==> config.mk <==
export PLATFORM = asap7
export DESIGN_NAME = ws2811_multi
export DESIGN_NICKNAME = d
export VERILOG_FILES = /design/src/rtl/ws2811_multi.sv
export SDC_FILE = /design/constraint.sdc
export NUM_CORES = 2
export LEC_CHECK = 0
export ABC_AREA = 0
export ABC_CLOCK_PERIOD_IN_PS = 1380
export BUFFER_PORTS_ARGS = -buffer_cell BUFx2_ASAP7_75t_R
export CORE_ASPECT_RATIO = 0.7
export CORE_MARGIN = 1.5
export CORE_UTILIZATION = 45
export CORNER = TC
export DETAILED_ROUTE_END_ITERATION = 10
export SLEW_MARGIN = 5
export SYNTH_ARGS = -nofsm -noshare
export SYNTH_HDL_FRONTEND = slang
export SYNTH_SLANG_ARGS = --single-unit
export TNS_END_PERCENT = 30
==> constraint.sdc <==
# times in ps, capacitances in fF
create_clock -name clk -period 1380 [get_ports clk]
set_clock_uncertainty 15 [all_clocks]
set_input_delay 138 -clock clk [delete_from_list [all_inputs] [get_ports clk]]
set_output_delay 138 -clock clk [all_outputs]
set_load 1 [all_outputs]
==> src/rtl/ws2811_multi.sv <==
// Multi-string WS2811/WS2812 driver: CHANNELS strings of NUM_LEDS pixels sent in lock-step,
// with shared bit timing, a latch gap before every frame, and per-frame brightness and channel mask.
module ws2811_multi #(
  parameter int CHANNELS  = 4,
  parameter int NUM_LEDS  = 64,
  parameter int ADDR_W    = 8,
  parameter int T0H_CYC   = 20,
  parameter int T1H_CYC   = 40,
  parameter int BIT_CYC   = 63,
  parameter int LATCH_CYC = 2500,
  parameter int ORDER     = 0
) (
  input  logic                    clk,
  input  logic                    reset,
  input  logic                    enable,
  input  logic [7:0]              brightness,
  input  logic [CHANNELS-1:0]     ch_mask,
  input  logic [8*CHANNELS-1:0]   red_in,
  input  logic [8*CHANNELS-1:0]   green_in,
  input  logic [8*CHANNELS-1:0]   blue_in,
  output logic [ADDR_W-1:0]       address,
  output logic                    busy,
  output logic                    frame_done,
  output logic [CHANNELS-1:0]     DO
);

  localparam int CNT_MAX = (LATCH_CYC > BIT_CYC) ? LATCH_CYC : BIT_CYC;
  localparam int CNT_W   = $clog2(CNT_MAX + 1);

  localparam logic [CNT_W-1:0]  BIT_LAST   = CNT_W'(BIT_CYC - 1);
  localparam logic [CNT_W-1:0]  LATCH_LAST = CNT_W'(LATCH_CYC - 1);
  localparam logic [CNT_W-1:0]  T0H        = CNT_W'(T0H_CYC);
  localparam logic [CNT_W-1:0]  T1H        = CNT_W'(T1H_CYC);
  localparam logic [ADDR_W-1:0] PIX_LAST   = ADDR_W'(NUM_LEDS - 1);
  localparam logic [ADDR_W-1:0] FIRST_ADDR = ADDR_W'((NUM_LEDS > 1) ? 1 : 0);

  typedef enum logic [1:0] {
    IDLE,
    SEND,
    LATCH
  } state_t;

  state_t                state_reg;
  logic [CNT_W-1:0]      cyc_reg;
  logic [4:0]            bit_reg;
  logic [ADDR_W-1:0]     pix_reg;
  logic [ADDR_W-1:0]     address_reg;
  logic                  busy_reg;
  logic                  frame_done_reg;
  logic [7:0]            bright_reg;
  logic [CHANNELS-1:0]   mask_reg;

  logic                  bit_end;
  logic                  pix_end;
  logic                  frame_end;
  logic                  latch_end;
  logic                  start;
  logic                  load_en;
  logic                  shift_en;
  logic [7:0]            bright_sel;
  logic [ADDR_W-1:0]     pix_next;

  // (v * (b + 1)) >> 8 keeps 255 as identity and maps 0 to black.
  function automatic logic [7:0] scale(input logic [7:0] v, input logic [7:0] b);
    return 8'(({8'd0, v} * ({8'd0, b} + 16'd1)) >> 8);
  endfunction

  assign bit_end   = (state_reg == SEND) && (cyc_reg == BIT_LAST);
  assign pix_end   = bit_end && (bit_reg == 5'd0);
  assign frame_end = pix_end && (pix_reg == PIX_LAST);
  assign latch_end = (state_reg == LATCH) && (cyc_reg == LATCH_LAST);
  assign start     = latch_end && enable;
  assign load_en   = start || (pix_end && !frame_end);
  assign shift_en  = bit_end && !pix_end;
  assign pix_next  = pix_reg + ADDR_W'(1);

  // Pixel 0 is loaded while still in LATCH, before bright_reg has captured the new value.
  assign bright_sel = (state_reg == LATCH) ? brightness : bright_reg;

  always_ff @(posedge clk or posedge reset) begin
    if (reset) begin
      state_reg      <= IDLE;
      cyc_reg        <= '0;
      bit_reg        <= '0;
      pix_reg        <= '0;
      address_reg    <= '0;
      busy_reg       <= 1'b0;
      frame_done_reg <= 1'b0;
      bright_reg     <= '0;
      mask_reg       <= '0;
    end else begin
      frame_done_reg <= 1'b0;
      case (state_reg)
        IDLE: begin
          cyc_reg <= '0;
          if (enable) begin
            state_reg <= LATCH;
            busy_reg  <= 1'b1;
          end
        end
        LATCH: begin
          if (latch_end) begin
            cyc_reg <= '0;
            if (enable) begin
              state_reg   <= SEND;
              bit_reg     <= 5'd23;
              pix_reg     <= '0;
              bright_reg  <= brightness;
              mask_reg    <= ch_mask;
              address_reg <= FIRST_ADDR;
            end else begin
              state_reg <= IDLE;
              busy_reg  <= 1'b0;
            end
          end else begin
            cyc_reg <= cyc_reg + CNT_W'(1);
          end
        end
        SEND: begin
          if (bit_end) begin
            cyc_reg <= '0;
            if (frame_end) begin
              state_reg      <= LATCH;
              frame_done_reg <= 1'b1;
              address_reg    <= '0;
            end else if (pix_end) begin
              bit_reg     <= 5'd23;
              pix_reg     <= pix_next;
              address_reg <= (pix_next == PIX_LAST) ? PIX_LAST : pix_next + ADDR_W'(1);
            end else begin
              bit_reg <= bit_reg - 5'd1;
            end
          end else begin
            cyc_reg <= cyc_reg + CNT_W'(1);
          end
        end
        default: begin
          state_reg <= IDLE;
          busy_reg  <= 1'b0;
        end
      endcase
    end
  end

  assign address    = address_reg;
  assign busy       = busy_reg;
  assign frame_done = frame_done_reg;

  genvar gi;
  generate
    for (gi = 0; gi < CHANNELS; gi++) begin : g_ch
      logic [7:0]  r_s;
      logic [7:0]  g_s;
      logic [7:0]  b_s;
      logic [23:0] word_next;
      logic [23:0] sr_reg;
      logic        do_reg;

      assign r_s       = scale(red_in[8*gi +: 8], bright_sel);
      assign g_s       = scale(green_in[8*gi +: 8], bright_sel);
      assign b_s       = scale(blue_in[8*gi +: 8], bright_sel);
      assign word_next = (ORDER == 0) ? {g_s, r_s, b_s} : {r_s, g_s, b_s};

      // Current bit is always sr_reg[23]; the pin follows the shared counter one cycle later.
      always_ff @(posedge clk or posedge reset) begin
        if (reset) begin
          sr_reg <= '0;
          do_reg <= 1'b0;
        end else begin
          if (load_en) begin
            sr_reg <= word_next;
          end else if (shift_en) begin
            sr_reg <= {sr_reg[22:0], 1'b0};
          end
          do_reg <= (state_reg == SEND) && mask_reg[gi] &&
                    (cyc_reg < (sr_reg[23] ? T1H : T0H));
        end
      end

      assign DO[gi] = do_reg;
    end
  endgenerate

endmodule

==> impl_results.md <==
* Post-synthesis register bit count at 149
* Simple-Gate Fraction of Synth Area at 26.54%
* Cell family with most CP delay: compound AO/OA/AOI/OAI gates
* Slew HR at 19.80%
* Worst EP arrival at 1246 ps
* Maximum clock rate at 0.8340 GHz
* First-pass DRT Iterations at 4
* Slew at the pin closest to its max-slew limit at 256.6 ps
* CP Max Fanout at 61
* Routed wl M3 at 6.363 mm
* M4 WL post-DR at 1.708 mm
* Worst Setup Start Kind: register
* CP Data Required Time at 1427 ps
* Crit path capture type: register
* Worst path slowest cell: FAx1
* Crit path depth at 24
* Drt wl/cell at 3.019 um
* Postcts setup bufs at 0
* Switching fraction of total power at 44.82%
* Synthesized instance count at 4116
* Max-cap violations at 0
* Synthesized cell area at 477.4 um2
* Row count at 100
* CTS buffer count at 17
* Seq pwr share at 7.6%
* Number of gates resized after cts at 0
* Comb power frac at 81.7%
* Number of global-route vias before repair at 32820
* First-pass GRT wire length at 19.68 mm
* Die H at 30.25 um
* Critical Path Max Stage Delay at 140 ps
* Post-DP HPWL at 9.764 mm
* PwrDens at 3020 nW/um2
* Worst R2R Path Depth at 24
* Yosys cell types at 54
* TNS Setup at 0 ps
* # diodes at 0
* Most common cell after layout, fill and taps aside: INVx1
* Bufs on Longest Clock Path at 2
* Iteration-0 DRC Markers at 808
* Final period utilization at 86.89%
* Depth of the CTS H-tree at 4
* GRT Util Overall at 12.45%
* Final non-filler cell total at 4412
* Status: complete, no violations
* Final antenna-violating net count at 0
* GPL Wtd Cong at 0.6119
* Core Area at 1050 um2
* Seq/Total Area, Yosys at 11.83%
* Final slew viol count at 0
* CP bufs+invs at 5
* Commonest cells after routing, fill and taps aside: 582 x INVx1, 413 x AND2x2, 373 x FAx1, 335 x AND3x1, 297 x XNOR2x2
* Skew-Pair Late Insertion Delay at 99 ps
* Hold depth at 1
* # port buffers at 124
* Synthesized area per cell at 0.1160 um2
* Clock share of power at 10.7%
* Adder-cell share of the synthesized area at 18.70%
* XOR/XNOR Fraction of Synth Area at 13.95%
* Placed cells at 4380
* Final min period at 1199 ps
* R2r setup slk at 181 ps
* Worst-path clk slew at 15 ps
* Asr flop ratio synth at 100.0%
* Final Net Count at 4633
* Share of post-route cells with drive strength above 1 at 36.55%
* Hold-fix buffers at CTS at 0
* RSZ-0062 raised after global routing: no
* NetSw at 0.0006623 W
* I/O pin count at 125
* Most used DFF post-synth: DFFASRHQNx1
* Combinational family with the most area after synthesis: simple AND/OR/NAND/NOR gates
* Die area at 1269 um2
* Die span in x at 41.93 um
* Final hold violation count at 0
* Max reg flops at 96
* CTS tree: done
* Via/cell ratio at 8.406
* VDD IR max at 1.396 mV
* Setup Viol. Count Final at 0
* Area grow syn2layout at 2.464%
* Initial Util at 45.48%
* Via count at 37090
* Global route overflow at 0
* Hold WC Path Type: reg2reg
* DRC Markers at 0
* Clk sinks at 149
* P_int at 0.0008149 W
* Largest net degree at the start of global routing at 101
* Cell mode on critical path: FAx1
* Pleak at 374.1 nW
* WL M2 at 4.807 mm
* CTS root buf: BUFx8
* DRT Wirelength at 13.32 mm
* Crit Path Class: reg2reg
* Ys Warns at 1
* Critical path cell sequence: BUFx3 > AO21x1 > OA211x2 > AO21x1 > NAND2x1 > BUFx6f > AND2x2 > FAx1 > INVx1 > FAx1 > INVx1 > FAx1 > INVx1 > FAx1 > OR3x1 > AO22x1 > AND3x1 > OA22x2 > MAJx2 > OA21x2 > OR3x1 > OA211x2 > XNOR2x1 > AOI22x1
* Post-synthesis compound-gate area fraction at 18.87%
[routing by layer]
metal	track usage, %	vias to the layer above	part of all wire [%]
M1	-	12550	-
M2	29.69	21600	36
M3	24.59	2693	48
M4	3.734	239	13
M5	2.799	8	3.2
M6	0.1286	0	0.14
M7	0	-	0
[power groups by stage]
stage | sequential (W) | clock, W | combinational, W
floorplan | 0.000114 | 0 | 0.00110
global placement | 0.000115 | 0 | 0.00120
detailed placement | 0.000115 | 0 | 0.00120
CTS | 0.000113 | 0.000159 | 0.00121
global route | 0.000113 | 0.000165 | 0.00126
finish | 0.000113 | 0.000158 | 0.00121
[final cells by class]
| type | instances | area, um2 |
|---|---|---|
| inverters | 585 | 25.66 |
| multi-input cells | 3082 | 372.7 |
| clock buffers | 21 | 5.861 |
| flip-flops and latches | 149 | 56.48 |
| fillers | 5691 | 560.6 |
| tie cells | 149 | 6.517 |
| clock inverters | 10 | 0.8894 |
| well taps | 251 | 7.319 |
| repair buffers | 165 | 13.79 |
[synth_stat cells (all sizes together) (97+ instances only)]
cell type  count  area share [%]
DFFASRHQN    149              12
OA21         124             2.7
NAND2        242             4.5
INV          585             5.4
XNOR2        316              11
OR3          111             2.0
OA211        124             3.0
XOR2          97             3.3
BUF          299             4.7
AND2         414             7.6
OR2          114             2.1
AO21         234             4.3
MAJ          100             2.7
AND3         337             6.2
FA           373              16
[cell families after synthesis]
logic type,count (synthesis)
flip-flops,149
other,1
adder cells (fa/ha/maj),473
XOR/XNOR,413
AO/OA/AOI/OAI,784
AND/OR/NAND/NOR,1412
buffers and inverters,884
[worst paths after layout]
| path | end | from |
|---|---|---|
| worst max-delay path | g_ch[2].sr_reg[5] | state_reg[0] |
| min in group asynchronous | g_ch[3].sr_reg[21] | reset |
| worst max register to register | g_ch[2].sr_reg[5] | state_reg[0] |
| worst min-delay path | address[5] | address[5] |
| max in group asynchronous | bright_reg[7] | reset |
| worst min register to register | address[5] | address[5] |
[per-stage QoR]
stage          utilization, %  area, um2  worst slack, ps  hold slack [ps]  power [W]
2_1_floorplan               -      483.9            255.3            38.76   0.001218
3_3_place_gp            45.92      482.0            197.8            41.92   0.001316
3_5_place_dp            45.92      482.0            187.7            42.54   0.001318
4_1_cts                 46.56      488.8            209.8            42.18   0.001480
5_1_grt                 46.60      489.2            158.8            42.72   0.001537
6_report                46.60      489.2            180.9            41.68   0.001478
Note: power is estimated with default switching activity, not from simulation.
